### src/rtl/async_sched_pkg.sv
// Shared types, widths and the hold-off reload helper for the ASYNC trigger scheduler.
package async_sched_pkg;

  localparam int ADDR_W          = 16;
  localparam int CNT_W           = 16;
  localparam int WIN_W           = 24;
  localparam int HOLD_W          = 13;
  localparam int BURST_W         = 11;
  localparam int ADDRS_PER_BURST = 4;

  typedef enum logic [1:0] {
    IDLE  = 2'd0,
    ARMED = 2'd1,
    DRAIN = 2'd2,
    CLOSE = 2'd3
  } sched_state_t;

  // Reload is H-1 = 4*(n+1)-1 = 4*n+3; the largest value (8191) still fits HOLD_W bits.
  function automatic logic [HOLD_W-1:0] holdoff_reload(input logic [BURST_W-1:0] num_bursts);
    logic [HOLD_W-1:0] h;
    h = HOLD_W'(num_bursts) * HOLD_W'(ADDRS_PER_BURST) + HOLD_W'(ADDRS_PER_BURST - 1);
    return h;
  endfunction

endpackage

### src/rtl/async_trig_scheduler_if.sv
// Mover-side bundle: circular-buffer enables, trigger-address FIFO and mover status.
interface async_trig_scheduler_if;
  import async_sched_pkg::*;

  logic              cbuf_trig_en;
  logic              cbuf_rd_en;
  logic              cbuf_rd_trig_wait;
  logic              trig_fifo_wr_en;
  logic              trig_fifo_full;
  logic              trig_fifo_empty;
  logic [ADDR_W-1:0] trig_fifo_din;
  logic [ADDR_W-1:0] circ_buf_wr_addr;

  modport master (
    output cbuf_trig_en, cbuf_rd_en, trig_fifo_wr_en, trig_fifo_din,
    input  cbuf_rd_trig_wait, trig_fifo_full, trig_fifo_empty, circ_buf_wr_addr
  );

  modport slave (
    input  cbuf_trig_en, cbuf_rd_en, trig_fifo_wr_en, trig_fifo_din,
    output cbuf_rd_trig_wait, trig_fifo_full, trig_fifo_empty, circ_buf_wr_addr
  );

endinterface

### src/rtl/async_holdoff_cntr.sv
// Rising-edge detector on the synchronized trigger plus the per-waveform hold-off down-counter.
module async_holdoff_cntr
  import async_sched_pkg::*;
(
  input  logic              clk,
  input  logic              rst,
  input  logic              trig_in,
  input  logic              clear,
  input  logic              load,
  input  logic [HOLD_W-1:0] reload,
  output logic              trig_edge,
  output logic              holdoff_clear
);

  logic              trig_q;
  logic [HOLD_W-1:0] cnt;

  always_ff @(posedge clk) begin
    if (rst) begin
      trig_q <= 1'b0;
      cnt    <= '0;
    end else begin
      trig_q <= trig_in;
      if (clear)
        cnt <= '0;
      else if (load)
        cnt <= reload;
      else if (cnt != '0)
        cnt <= cnt - HOLD_W'(1);
    end
  end

  assign trig_edge     = trig_in & ~trig_q;
  assign holdoff_clear = (cnt == '0);

endmodule

### src/rtl/async_trig_scheduler.sv
// Sequences one ASYNC fill: opens trigger/read enables, qualifies trigger edges and
// queues accepted trigger addresses for the circular-buffer-to-DDR3 mover.
//   state | meaning
//   IDLE  | no fill, all enables low
//   ARMED | triggers accepted, mover enabled
//   DRAIN | triggers closed, mover finishing queued waveforms
//   CLOSE | mover disabled for one cycle, fill_done pulse
module async_trig_scheduler
  import async_sched_pkg::*;
(
  input  logic                  adc_clk,
  input  logic                  reset_clk_adc,
  input  logic                  fill_start,
  input  logic                  fill_stop,
  input  logic [WIN_W-1:0]      fill_window_clks,
  input  logic [CNT_W-1:0]      max_triggers,
  input  logic [BURST_W-1:0]    async_num_bursts,
  input  logic                  trig_in,
  async_trig_scheduler_if.master mover,
  output logic                  fill_active,
  output logic                  fill_done,
  output logic [CNT_W-1:0]      trig_count,
  output logic [CNT_W-1:0]      trig_drop_count
);

  sched_state_t      state, state_nxt;
  logic [WIN_W-1:0]  win_cnt;
  logic [HOLD_W-1:0] holdoff_ld;
  logic              trig_edge, holdoff_clear;
  logic              start_fill, limit_ok, accept, drop, win_exit, limit_exit;

  assign holdoff_ld = holdoff_reload(async_num_bursts);

  async_holdoff_cntr u_holdoff (
    .clk           (adc_clk),
    .rst           (reset_clk_adc),
    .trig_in       (trig_in),
    .clear         (start_fill),
    .load          (accept),
    .reload        (holdoff_ld),
    .trig_edge     (trig_edge),
    .holdoff_clear (holdoff_clear)
  );

  always_comb begin
    state_nxt  = state;
    start_fill = 1'b0;
    accept     = 1'b0;
    drop       = 1'b0;
    limit_exit = 1'b0;
    limit_ok   = (max_triggers == '0) || (trig_count < max_triggers);
    // A zero window never reaches 1, so an unlimited window needs no extra flag.
    win_exit   = (win_cnt == WIN_W'(1));
    case (state)
      IDLE: begin
        if (fill_start) begin
          start_fill = 1'b1;
          state_nxt  = ARMED;
        end
      end
      ARMED: begin
        if (fill_stop) begin
          state_nxt = DRAIN;
        end else begin
          if (trig_edge) begin
            if (holdoff_clear && !mover.trig_fifo_full && limit_ok)
              accept = 1'b1;
            else
              drop = 1'b1;
          end
          limit_exit = (max_triggers != '0) &&
                       ((accept && (trig_count + CNT_W'(1) == max_triggers)) ||
                        (trig_count >= max_triggers));
          if (win_exit || limit_exit)
            state_nxt = DRAIN;
        end
      end
      DRAIN: begin
        if (mover.trig_fifo_empty && mover.cbuf_rd_trig_wait)
          state_nxt = CLOSE;
      end
      CLOSE:   state_nxt = IDLE;
      default: state_nxt = IDLE;
    endcase
  end

  always_ff @(posedge adc_clk) begin
    if (reset_clk_adc) begin
      state                 <= IDLE;
      win_cnt               <= '0;
      trig_count            <= '0;
      trig_drop_count       <= '0;
      fill_active           <= 1'b0;
      fill_done             <= 1'b0;
      mover.cbuf_trig_en    <= 1'b0;
      mover.cbuf_rd_en      <= 1'b0;
      mover.trig_fifo_wr_en <= 1'b0;
      mover.trig_fifo_din   <= '0;
    end else begin
      state                 <= state_nxt;
      fill_active           <= (state_nxt != IDLE);
      fill_done             <= (state_nxt == CLOSE);
      mover.cbuf_trig_en    <= (state_nxt == ARMED);
      mover.cbuf_rd_en      <= (state_nxt == ARMED) || (state_nxt == DRAIN);
      mover.trig_fifo_wr_en <= accept;
      if (accept)
        mover.trig_fifo_din <= mover.circ_buf_wr_addr;
      if (start_fill) begin
        win_cnt         <= fill_window_clks;
        trig_count      <= '0;
        trig_drop_count <= '0;
      end else begin
        if (state == ARMED && win_cnt != '0)
          win_cnt <= win_cnt - WIN_W'(1);
        if (accept)
          trig_count <= trig_count + CNT_W'(1);
        if (drop && trig_drop_count != '1)
          trig_drop_count <= trig_drop_count + CNT_W'(1);
      end
    end
  end

endmodule
### src/flat_wrapper.sv
// flat-port wrapper written by rule: the top's interface ports become plain ports
module async_trig_scheduler_flat import async_sched_pkg::*;
  (adc_clk, reset_clk_adc, fill_start, fill_stop, fill_window_clks, max_triggers, async_num_bursts, trig_in, fill_active, fill_done, trig_count, trig_drop_count, mover_cbuf_trig_en, mover_cbuf_rd_en, mover_trig_fifo_wr_en, mover_trig_fifo_din, mover_cbuf_rd_trig_wait, mover_trig_fifo_full, mover_trig_fifo_empty, mover_circ_buf_wr_addr);
  async_trig_scheduler_if mover_i ();
  input  logic adc_clk;
  input  logic reset_clk_adc;
  input  logic fill_start;
  input  logic fill_stop;
  input  logic [WIN_W-1:0] fill_window_clks;
  input  logic [CNT_W-1:0] max_triggers;
  input  logic [BURST_W-1:0] async_num_bursts;
  input  logic trig_in;
  output logic fill_active;
  output logic fill_done;
  output logic [CNT_W-1:0] trig_count;
  output logic [CNT_W-1:0] trig_drop_count;
  output wire logic [$bits(mover_i.cbuf_trig_en)-1:0] mover_cbuf_trig_en;
  output wire logic [$bits(mover_i.cbuf_rd_en)-1:0] mover_cbuf_rd_en;
  output wire logic [$bits(mover_i.trig_fifo_wr_en)-1:0] mover_trig_fifo_wr_en;
  output wire logic [$bits(mover_i.trig_fifo_din)-1:0] mover_trig_fifo_din;
  input wire logic [$bits(mover_i.cbuf_rd_trig_wait)-1:0] mover_cbuf_rd_trig_wait;
  input wire logic [$bits(mover_i.trig_fifo_full)-1:0] mover_trig_fifo_full;
  input wire logic [$bits(mover_i.trig_fifo_empty)-1:0] mover_trig_fifo_empty;
  input wire logic [$bits(mover_i.circ_buf_wr_addr)-1:0] mover_circ_buf_wr_addr;
  assign mover_cbuf_trig_en = mover_i.cbuf_trig_en;
  assign mover_cbuf_rd_en = mover_i.cbuf_rd_en;
  assign mover_trig_fifo_wr_en = mover_i.trig_fifo_wr_en;
  assign mover_trig_fifo_din = mover_i.trig_fifo_din;
  assign mover_i.cbuf_rd_trig_wait = mover_cbuf_rd_trig_wait;
  assign mover_i.trig_fifo_full = mover_trig_fifo_full;
  assign mover_i.trig_fifo_empty = mover_trig_fifo_empty;
  assign mover_i.circ_buf_wr_addr = mover_circ_buf_wr_addr;
  async_trig_scheduler u_core (.adc_clk(adc_clk), .reset_clk_adc(reset_clk_adc), .fill_start(fill_start), .fill_stop(fill_stop), .fill_window_clks(fill_window_clks), .max_triggers(max_triggers), .async_num_bursts(async_num_bursts), .trig_in(trig_in), .mover(mover_i), .fill_active(fill_active), .fill_done(fill_done), .trig_count(trig_count), .trig_drop_count(trig_drop_count));
endmodule
### config.mk
export PLATFORM = ihp-sg13g2
export DESIGN_NAME = async_trig_scheduler_flat
export DESIGN_NICKNAME = d
export VERILOG_FILES = /design/src/rtl/async_sched_pkg.sv /design/src/rtl/async_trig_scheduler_if.sv /design/src/rtl/async_holdoff_cntr.sv /design/src/rtl/async_trig_scheduler.sv /design/src/flat_wrapper.sv
export SDC_FILE = /design/constraint.sdc
export NUM_CORES = 1
export LEC_CHECK = 0
export BUFFER_PORTS_ARGS = -buffer_cell sg13g2_buf_4
export CORE_MARGIN = 25
export CORE_UTILIZATION = 35
export DETAILED_ROUTE_END_ITERATION = 12
export GPL_TIMING_DRIVEN = 0
export SYNTH_ARGS = -nofsm -noshare
export SYNTH_HDL_FRONTEND = slang
export SYNTH_HIERARCHICAL = 1
export SYNTH_SLANG_ARGS = --single-unit
### constraint.sdc
create_clock -name adc_clk -period 2.8 [get_ports adc_clk]
set_input_delay 0.84 -clock adc_clk [delete_from_list [all_inputs] [get_ports adc_clk]]
set_output_delay 0.84 -clock adc_clk [all_outputs]
set_load 0.02 [all_outputs]
==> results.ini, run 1 <==
[outcome]
status = complete, but fails checks
failed_checks = max-fanout violations

[global_route]
grt_pass1_vias = 5713
antenna_found_initial = 0
gr-usage-all-layers_pct = 6.61
grt-ovfl-total = 0
grt_pass1_wl_mm = 38.2
grt_max_degree = 17

[power]
p_per_area_mw_per_mm2 = 279
p_leak_nw = 1040
peakVddDrop_v = 0.00719

[yosys]
synth_commonest_cells = 93 x dfrbpq_1, 76 x nand2_1, 73 x o21ai_1
ys_seq_area_share_pct = 43.0
synth_top_area_share_pct = 43.0
synthFlopType = dfrbpq_1
syn_inst = 711
yosysTopAreaCell = dfrbpq_1
ys_types = 35
avgSynthCellArea_um2 = 14.9
yosys-top-cells-area = dfrbpq_1 43%, o21ai_1 6.3%, a21oi_1 5.7%
synth.most_common_cell = dfrbpq_1
synth-seq-cells = 93
yosys_warnings = 5
syn_area_mm2 = 0.0106

[clocking]
root_buffer = buf_8
numCtsBuffers = 17
clkTransAtPathRegs_ns = 0.03
cts.path.max_buffers = 2
clock_tree.htree_level_count = 4
cts_tree = built
insertion_delay_ns = 0.30
cts.sinks = 93

[final_layout]
n_fill_cell = 1776
drive_gt1_share_pct = 18.2
n_antenna_cell = 0
nets = 1061
regArea_mm2 = 0.00456
multi_input_area_mm2 = 0.00535
synthToLayoutAreaGrowth_pct = 33.5

[die]
fp.dieW_um = 224
pin_count = 128
die_h_um = 224
tap_cells = 0
fp.dieArea_mm2 = 0.0502
initial_utilization_pct = 35.9
core_mm2 = 0.0295
rows = 45

[worst_setup_path]
crit_chain = buf_1 -> nor4_1 -> nand4_1 -> buf_2 -> nand4_1 -> a21o_1 -> nand4_1 -> buf_4 -> inv_8 -> buf_2 -> buf_2 -> inv_1 -> nor3_2 -> buf_1 -> buf_2 -> nand2_1 -> o21ai_1
crit_path_max_fanout = 8
slowest_delay_ns = 0.22
critPathSlowestCell = nor4_1
cp-end-kind = register
worstSetupPathType = in2reg
critical_path_buf_inv_count = 9
worst_ep_arrival_time_ns = 2.78
critical-path-top-delay-family = buffers and inverters
worstPathRequired_ns = 2.97
start_kind = primary input
cpMostUsedCell = buf_2

[sta]
rsz0062_at_grt = false
setup_viol = 0
hold_viol = 0
fin_crit_sh_pct = 93.1
drv_fanout = 1
timing.hold.ws_ns = 0.298
fin_crit_ns = 2.61
slew_viol_final = 0
worstMarginPinSlew_ns = 0.433
slew_headroom_pct = 82.7
timing.fmax_mhz = 384
tns_ns = 0
skew_ns = 0.00439

[route]
wl_metal2_mm = 12.8
drc = 0
via_per_inst = 5.68
ant_nets = 0
vias = 5608
drt_pass1_iterations = 4
route.metal4.wl_um = 782
first_iter_violations = 345
drt-wirelength-per-cell_um = 25.6
routed_wl_mm = 25.2
dr_wl_metal3_mm = 11.6

[job]
timing.max_cap.violations = 0

[place]
routabilityCongestion = 0.535
placement.io_buffers = 123
dp_hpwl_mm = 20.5

[hold_path]
min_path_type = reg2reg

where the power goes:
group	internal [W]	switching (W)
registers	0.00194	0.0000550
logic	0.000302	0.000357
clock network	0.000859	0.000428
routing by layer:
metal	global-route usage (%)	vias up	share of wire [%]
Metal5	0	-	0
Metal2	16.0	2482	51
Metal4	0	0	3.1
Metal1	-	3021	-
Metal3	11.0	105	46
metrics by stage:
stage	total power [W]	cells	setup slack [ns]	cell area [µm²]	util, %
3_5_place_dp	0.00265	962	-0.395	13300	45.2
5_1_grt	0.00410	987	0.0162	14100	48.0
3_3_place_gp	0.00262	927	-0.118	13100	44.3
6_report	0.00394	987	0.193	14100	48.0
4_1_cts	0.00395	982	0.0309	14100	47.8
2_1_floorplan	0.00243	804	0.297	11300	-
layout by cell type, fill, tap and decap left out, types with 3 or more instances in the layout:
| master | instances |
|---|---|
| a21o_1 | 6 |
| a21oi_1 | 67 |
| a221oi_1 | 7 |
| a22oi_1 | 4 |
| and2_1 | 21 |
| and3_1 | 3 |
| and4_1 | 9 |
| buf_1 | 66 |
| buf_16 | 18 |
| buf_2 | 17 |
| buf_4 | 132 |
| dfrbpq_1 | 93 |
| inv_1 | 27 |
| mux2_1 | 7 |
| nand2_1 | 76 |
| nand2b_1 | 28 |
| nand3_1 | 24 |
| nand3b_1 | 6 |
| nand4_1 | 27 |
| nor2_1 | 39 |
| nor2b_1 | 26 |
| nor3_1 | 24 |
| nor3_2 | 3 |
| nor4_1 | 16 |
| nor4_2 | 6 |
| o21ai_1 | 73 |
| or2_1 | 3 |
| or3_1 | 23 |
| or4_1 | 6 |
| tiehi | 95 |
| xnor2_1 | 16 |
| xor2_1 | 15 |
logic make-up after synthesis:
family	synth area share [%]
muxes	1.20
buffers and inverters	6.66
and+or+nand+nor	30.7
other	0.137
xor gates and xnor gates	4.25
AOI/OAI and AO/OA	14.1
DFF	43.0
worst paths after layout:
kind	from	endpoint	slack (ns)	cells past startpoint
hold reg to reg	u_core/mover.trig_fifo_din[4]$_SDFFE_PP0P_	u_core/mover.trig_fifo_din[4]$_SDFFE_PP0P_	0.30	2
setup reg to reg	u_core/u_holdoff/cnt[1]$_SDFFE_PP0P_	u_core/u_holdoff/cnt[7]$_SDFFE_PP0P_	0.38	17
setup / recovery	max_triggers[14]	u_core/u_holdoff/cnt[7]$_SDFFE_PP0P_	0.19	17
hold / removal	u_core/mover.trig_fifo_din[4]$_SDFFE_PP0P_	u_core/mover.trig_fifo_din[4]$_SDFFE_PP0P_	0.30	2
tightest hold or removal path, delay by kind of cell (launching register included):
kind,cells,cell delay (ns)
AO/OA/AOI/OAI,1,0.05
flip-flops,1,0.18
AND/OR/NAND/NOR,1,0.03
registers in the layout, indices dropped and copies added, names as in the netlist, 2 cells and up:
register	flops
u_core/mover.trig_fifo_din	16
u_core/state	2
u_core/trig_count	16
u_core/trig_drop_count	16
u_core/u_holdoff/cnt	13
u_core/win_cnt	24
cell type report:
cell class | instances | area share (%)
Clock buffer | 17 | 5.30
Buffer | 54 | 3.94
Multi-Input combinational cell | 537 | 37.8
Clock inverter | 3 | 0.115
Sequential cell | 93 | 32.2
Inverter | 25 | 1.05
Timing Repair Buffer | 163 | 14.7
Tie cell | 95 | 4.87
repair_timing:
action,CTS,global route
hold buffers,0,0
setup buffers,0,5
endpoints found under the setup margin,9,9
endpoints found under the hold margin,0,0
pin swaps,0,2
resized for setup,2,3
(Power assumes the default switching activity.)
==> run 2: changes to the inputs <==
ABC_AREA = 1   (was unset)
CTS_CLUSTER_DIAMETER = 200   (was unset)
==> run 2 against run 1 <==
The run still ends with max-fanout violations unresolved. Combinational power increased by 27%. Count of clock-buffer cells in the layout unchanged. Area after synthesis decreased by 2.2%. Highest routed layer is now Metal5.
==> results.ini, run 2 <==
[clocking]
cts_tree = built  ; unchanged
clkTransAtPathRegs_ns = 0.03  ; about the same
clock_tree.htree_level_count = 4  ; unchanged
cts.sinks = 93  ; unchanged
ctsHoldBuffers = 0  ; unchanged
root_buffer = buf_8  ; unchanged
insertion_delay_ns = 0.30  ; about the same
numCtsBuffers = 17  ; unchanged
cts.path.max_buffers = 2  ; unchanged

[hold_path]
min_path_type = reg2reg  ; unchanged

[sta]
skew_ns = 0.00416  ; was 0.00439 ns
slew_viol_final = 0  ; unchanged
tns_ns = 0  ; unchanged
worstMarginPinSlew_ns = 0.376  ; was 0.433 ns
rsz0062_at_grt = false  ; unchanged
fin_crit_ns = 2.59  ; was 2.61 ns
drv_fanout = 1  ; unchanged
slew_headroom_pct = 85.0  ; was 82.7%
setup_slack_ns = 0.215  ; was 0.193 ns
hold_viol = 0  ; unchanged
timing.fmax_mhz = 387  ; was 384 MHz
fin_crit_sh_pct = 92.3  ; was 93.1%
setup_viol = 0  ; unchanged

[final_layout]
mostFrequentLayoutCells = 136 x buf_4, 119 x nand2_1, 100 x inv_1, 95 x tiehi, 93 x dfrbpq_1  ; was 132 x buf_4, 95 x tiehi, 93 x dfrbpq_1, 76 x nand2_1, 73 x o21ai_1
synthToLayoutAreaGrowth_pct = 34.3  ; was 33.5%
final_common_cell = buf_4  ; unchanged
largest_register_ffs = 24  ; unchanged
fin_util_pct = 47.7  ; was 48.0%
n_antenna_cell = 0  ; unchanged
nets = 1114  ; was 1061
max_flop_register = u_core/win_cnt  ; unchanged
n_fill_cell = 1819  ; was 1776
finalNonFillerCells = 1040  ; was 987
drive_gt1_share_pct = 20.0  ; was 18.2%

[global_route]
gr-usage-all-layers_pct = 6.84  ; was 6.61%
antenna_found_initial = 0  ; unchanged
grt_max_degree = 17  ; unchanged
grt_pass1_wl_mm = 37.6  ; was 38.2 mm
grt-ovfl-total = 0  ; unchanged
grt_pass1_vias = 5638  ; was 5713

[yosys]
synth_commonest_cells = 119 x nand2_1, 97 x inv_1, 93 x dfrbpq_1  ; was 93 x dfrbpq_1, 76 x nand2_1, 73 x o21ai_1
yosysTopAreaCell = dfrbpq_1  ; unchanged
yosys_warnings = 5  ; unchanged
avgSynthCellArea_um2 = 13.4  ; was 14.9 µm²
synth.most_common_cell = nand2_1  ; was dfrbpq_1
ys_seq_area_share_pct = 44.0  ; was 43.0%
syn_area_mm2 = 0.0104  ; was 0.0106 mm²
synthFlopType = dfrbpq_1  ; unchanged
synth_top_area_share_pct = 44.0  ; was 43.0%
syn_inst = 771  ; was 711
ys_types = 34  ; was 35
synth-seq-cells = 93  ; unchanged
yosys-top-cells-area = dfrbpq_1 44%, nand2_1 8.3%, a21oi_1 6.3%  ; was dfrbpq_1 43%, o21ai_1 6.3%, a21oi_1 5.7%

[place]
dp_hpwl_mm = 20.6  ; was 20.5 mm
placement.io_buffers = 127  ; was 123
pre_cts_ws_ns = -0.688  ; was -0.395 ns
routabilityCongestion = 0.526  ; was 0.535
numPlacedInstances = 1016  ; was 962

[die]
die_h_um = 222  ; was 224 µm
fp.dieW_um = 222  ; was 224 µm
initial_utilization_pct = 35.5  ; was 35.9%
rows = 45  ; unchanged
pin_count = 128  ; unchanged
fp.dieArea_mm2 = 0.0493  ; was 0.0502 mm²
core_mm2 = 0.0291  ; was 0.0295 mm²
tap_cells = 0  ; unchanged

[worst_setup_path]
worstPathRequired_ns = 2.97  ; about the same
crit_path_max_fanout = 8  ; unchanged
worstSetupPathType = in2reg  ; unchanged
worst_ep_arrival_time_ns = 2.76  ; was 2.78 ns
start_kind = primary input  ; unchanged
cp-end-kind = register  ; unchanged

[route]
first_iter_violations = 268  ; was 345
routed_wl_mm = 24.9  ; was 25.2 mm
via_per_inst = 5.29  ; was 5.68
drc = 0  ; unchanged
ant_nets = 0  ; unchanged
drt_pass1_iterations = 4  ; unchanged
drt-wirelength-per-cell_um = 24.0  ; was 25.6 µm
vias = 5504  ; was 5608

[outcome]
status = complete, but fails checks  ; unchanged
failed_checks = max-fanout violations  ; unchanged

[job]
timing.max_cap.violations = 0  ; unchanged

[power]
p_leak_nw = 1020  ; was 1040 nW
p_per_area_mw_per_mm2 = 298  ; was 279 mW/mm²
p_total_w = 0.00414  ; was 0.00394 W
peakVddDrop_v = 0.00693  ; was 0.00719 V

-- run 2: cell type report --
cell class / instances / area (µm²) / area share [%]
timing repair buffer: 156 / 2100 / 15.1
tie: 95 / 689 / 4.96
clock buffer: 17 / 749 / 5.39
sequential: 93 / 4560 / 32.8
multi-input combinational: 538 / 4830 / 34.7
clock inverter: 3 / 16.3 / 0.117
buffer: 32 / 374 / 2.69
inverter: 106 / 601 / 4.32
-- run 2: kinds of logic after synthesis --
logic type | share of synthesized area, %
simple gates | 30.4
compound gates | 13.4
buf+inv | 9.32
flops | 44.0
xor+xnor | 2.80
other cells | 0.140
-- run 2: critical path, cell delays in order --
cell and delay (ns):
buf_4 0.07, inv_1 0.04, nor2_1 0.10, nand2_1 0.07, nand2_1 0.05, nand2_1 0.05, nand2_1 0.04, nand2_1 0.05
nand2_1 0.05, nand2_1 0.06, nand2_1 0.04, nand2_1 0.05, nand2_1 0.04, nand2_1 0.05, nand2b_1 0.07, nand2_1 0.09
nor2b_1 0.07, buf_2 0.10, buf_2 0.11, buf_8 0.10, buf_4 0.10, buf_8 0.09, buf_1 0.10, buf_4 0.12
nand2_1 0.05, o21ai_1 0.04, nand2_1 0.07, nor2_1 0.07
-- run 2: power breakdown --
group	internal, W	switching, W
Combinational	0.000367	0.000472
Clock	0.000858	0.000416
Sequential	0.00197	0.0000569
Total	0.00320	0.000945
-- run 2: path summary, 6_finish.rpt --
check	startpoint	end	slack [ns]	depth (start not counted)
worst max-delay path	max_triggers[0]	u_core/u_holdoff/cnt[2]$_SDFFE_PP0P_	0.21	28
worst min-delay path	u_core/win_cnt[6]$_SDFFE_PP0P_	u_core/win_cnt[6]$_SDFFE_PP0P_	0.30	2
worst max register to register	u_core/u_holdoff/cnt[0]$_SDFFE_PP0P_	u_core/u_holdoff/cnt[2]$_SDFFE_PP0P_	0.33	22
worst min register to register	u_core/win_cnt[6]$_SDFFE_PP0P_	u_core/win_cnt[6]$_SDFFE_PP0P_	0.30	2
-- run 2: stage by stage --
step                      hold slack (ns)  instance area, µm²
final                               0.300               13900
after global routing                0.318               13900
after CTS                           0.300               13900
after detailed placement            0.290               13100
after global placement              0.291               12900
after floorplan                     0.270               11000
-- run 2: what timing repair did --
item                       in CTS  in global routing
resized for setup               7                  6
hold endpoints to repair        0                  0
setup buffers                   3                  1
pin swaps                       3                  1
setup endpoints to repair      16                 13
-- run 2: routing by layer --
metal	global-route usage (%)	routed length [µm]	vias to the layer above
Metal5	0	12	-
Metal4	0	492	2
Metal3	11.2	11200	84
Metal2	16.7	13200	2412
Metal1	-	-	3006
==> run 3: changes to the inputs <==
ABC_CLOCK_PERIOD_IN_PS = 2800   (was unset)
CTS_BUF_LIST = sg13g2_buf_2 sg13g2_buf_4 sg13g2_buf_8   (was unset)
CTS_CLUSTER_SIZE = 5   (was unset)
==> run 3 against run 2 <==
The run still ends with max-fanout violations unresolved. Clock power fell by 38%. Maximum frequency barely moved. Sequential share of layout area up 0.82 points. Wire length is 0.78% lower. Clock skew rose by 0.0038 ns. Non-clock buffer count stayed put. Critical path type unchanged. Largest cell class unchanged. Highest routed layer is now Metal4.
==> results.ini, run 3 (synthesis gave the netlist of run 2 again) <==
[power]
p_switching_w = 0.000867  ; was 0.000945 W
p_per_area_mw_per_mm2 = 269  ; was 298 mW/mm²
seqPwrFrac_pct = 55.6  ; was 49.0%
power_frac_comb_pct = 22.8  ; was 20.2%
p_int_w = 0.00278  ; was 0.00320 W
clkPwrFrac_pct = 21.6  ; was 30.8%
peakVddDrop_v = 0.00694  ; was 0.00693 V
p_total_w = 0.00365  ; was 0.00414 W
p_leak_nw = 1030  ; was 1020 nW
swShare_pct = 23.7  ; was 22.8%

[outcome]
status = complete, but fails checks  ; unchanged
failed_checks = max-fanout violations  ; unchanged

[place]
dp_hpwl_mm = 20.6  ; unchanged
placed_cell_area_mm2 = 0.0131  ; unchanged
placement.io_buffers = 127  ; unchanged
routabilityCongestion = 0.526  ; unchanged

[sta]
worstMarginPinSlew_ns = 0.366  ; was 0.376 ns
rsz0062_at_grt = false  ; unchanged
hold_viol = 0  ; unchanged
setup_viol = 0  ; unchanged
skew_ns = 0.00801  ; was 0.00416 ns
slew_headroom_pct = 85.4  ; was 85.0%
timing.fmax_mhz = 386  ; was 387 MHz
timing.hold.ws_ns = 0.298  ; was 0.300 ns
slew_viol_final = 0  ; unchanged
fin_crit_ns = 2.59  ; about the same
drv_fanout = 1  ; unchanged
fin_crit_sh_pct = 92.4  ; was 92.3%

[clocking]
insertion_delay_ns = 0.24  ; was 0.30 ns
root_buffer = buf_8  ; unchanged
cts.sinks = 93  ; unchanged
cts_tree = built  ; unchanged
clock_tree.htree_level_count = 4  ; unchanged
numCtsBuffers = 17  ; unchanged
cts.path.max_buffers = 2  ; unchanged
ctsHoldBuffers = 0  ; unchanged
clkTransAtPathRegs_ns = 0.03  ; about the same

[die]
core_mm2 = 0.0291  ; unchanged
rows = 45  ; unchanged
fp.dieArea_mm2 = 0.0493  ; unchanged
tap_cells = 0  ; unchanged
fp.dieW_um = 222  ; unchanged
die_h_um = 222  ; unchanged
pin_count = 128  ; unchanged
initial_utilization_pct = 35.5  ; unchanged

[hold_path]
min_path_type = reg2reg  ; unchanged
holdPathEnd = u_core/win_cnt[6]$_SDFFE_PP0P_  ; unchanged
holdCritStartpoint = u_core/win_cnt[6]$_SDFFE_PP0P_  ; unchanged
whs_path_depth = 2  ; unchanged

[worst_setup_path]
r2r-start = u_core/u_holdoff/cnt[0]$_SDFFE_PP0P_  ; unchanged
worstPathRequired_ns = 2.91  ; was 2.97 ns
worst_ep_arrival_time_ns = 2.70  ; was 2.76 ns
critical-path-top-delay-family = simple AND/OR/NAND/NOR gates  ; unchanged
critical_path_buf_inv_count = 9  ; unchanged
cpMostUsedCell = nand2_1  ; unchanged
rr_endpoint = u_core/u_holdoff/cnt[2]$_SDFFE_PP0P_  ; unchanged
crit_path_max_fanout = 8  ; unchanged
reg2reg_slack_ns = 0.28  ; was 0.33 ns
worstSetupPathType = in2reg  ; unchanged
cp-end-kind = register  ; unchanged
start_kind = primary input  ; unchanged
slowest_delay_ns = 0.12  ; about the same
reg2reg_depth = 22  ; unchanged
critPathSlowestCell = buf_4  ; unchanged

[route]
first_iter_violations = 249  ; was 268
route.metal4.wl_um = 492  ; unchanged
routed_wl_mm = 24.7  ; was 24.9 mm
dr_wl_metal3_mm = 11.1  ; was 11.2 mm
drc = 0  ; unchanged
ant_nets = 0  ; unchanged
drt_pass1_iterations = 4  ; unchanged
wl_metal2_mm = 13.1  ; was 13.2 mm
drt-wirelength-per-cell_um = 23.8  ; was 24.0 µm
via_per_inst = 5.25  ; was 5.29
vias = 5465  ; was 5504

[final_layout]
max_flop_register = u_core/win_cnt  ; unchanged
synthToLayoutAreaGrowth_pct = 31.0  ; was 34.3%
largest_register_ffs = 24  ; unchanged
final_common_cell = buf_4  ; unchanged
fin_area_mm2 = 0.0136  ; was 0.0139 mm²
mostFrequentLayoutCells = 137 x buf_4, 119 x nand2_1, 100 x inv_1, 95 x tiehi, 93 x dfrbpq_1  ; was 136 x buf_4, 119 x nand2_1, 100 x inv_1, 95 x tiehi, 93 x dfrbpq_1
n_antenna_cell = 0  ; unchanged
n_fill_cell = 1840  ; was 1819
nets = 1114  ; unchanged
drive_gt1_share_pct = 20.1  ; was 20.0%
fin_util_pct = 46.6  ; was 47.7%

[global_route]
grt_pass1_vias = 5636  ; was 5638
grt_pass1_wl_mm = 37.3  ; was 37.6 mm
antenna_found_initial = 0  ; unchanged
gr-usage-all-layers_pct = 6.80  ; was 6.84%
grt-ovfl-total = 0  ; unchanged
grt_max_degree = 17  ; unchanged

[job]
timing.max_cap.violations = 0  ; unchanged

==> run 3: changes by cell type in the layout (fill, tap and decap cells not counted) <==
cell / before / now
nor2_2: 14 / 15
nor2_1: 85 / 84
buf_16: 18 / 2
buf_2: 6 / 5
buf_4: 136 / 137
buf_8: 3 / 19
==> run 3: power groups by stage <==
stage | registers, W | logic [W] | clock network (W)
finish | 0.00203 | 0.000834 | 0.000790
CTS | 0.00203 | 0.000811 | 0.000820
global placement | 0.00205 | 0.000773 | 0
detailed placement | 0.00205 | 0.000794 | 0
global route | 0.00204 | 0.000946 | 0.000864
floorplan | 0.00204 | 0.000565 | 0
==> run 3: timing repair <==
item	in CTS	in global routing
gates resized for setup	9	6
pin swaps	1	3
cloned	0	0
setup buffers	1	3
hold endpoints to repair	0	0
setup endpoints to repair	17	14
==> run 3: per-layer routing <==
metal,vias up,track usage [%],share of wire (%)
Metal5,-,0,0
Metal4,0,0,2.0
Metal3,81,11.2,45
Metal2,2378,16.5,53
Metal1,3006,-,-
==> run 3: worst max-delay path by stage <==
stage	depth (start not counted)	start	endpoint
2_1_floorplan	24	max_triggers[0]	u_core/u_holdoff/cnt[5]$_SDFFE_PP0P_
3_3_place_gp	23	max_triggers[0]	u_core/u_holdoff/cnt[3]$_SDFFE_PP0P_
3_5_place_dp	26	max_triggers[0]	u_core/u_holdoff/cnt[3]$_SDFFE_PP0P_
4_1_cts	28	max_triggers[0]	u_core/u_holdoff/cnt[2]$_SDFFE_PP0P_
5_1_grt	22	u_core/u_holdoff/cnt[0]$_SDFFE_PP0P_	u_core/u_holdoff/cnt[5]$_SDFFE_PP0P_
6_report	28	max_triggers[0]	u_core/u_holdoff/cnt[2]$_SDFFE_PP0P_
==> run 3: cell type report <==
class	count	area [µm²]	share of cell area [%]
Tie cell	95	689	5.08
Buffer	32	374	2.75
Timing Repair Buffer	156	2100	15.5
Sequential cell	93	4560	33.6
Inverter	106	601	4.43
Multi-Input combinational cell	538	4830	35.6
Clock buffer	17	401	2.95
Clock inverter	3	16.3	0.120
==> run 3: worst min-delay path, cell delays in order, from the launching register on <==
cell and delay, ns:
dfrbpq_1 0.17, inv_1 0.04, a21oi_1 0.05
==> run 3: per-stage QoR <==
| step | TNS (ns) | worst slack, ns | cells |
|---|---|---|---|
| global placement | -4.96 | -0.437 | 991 |
| floorplan | 0 | 0.342 | 864 |
| detailed placement | -9.45 | -0.688 | 1016 |
| CTS | 0 | 0.0254 | 1037 |
| global route | 0 | 0.00829 | 1040 |
| finish | 0 | 0.212 | 1040 |
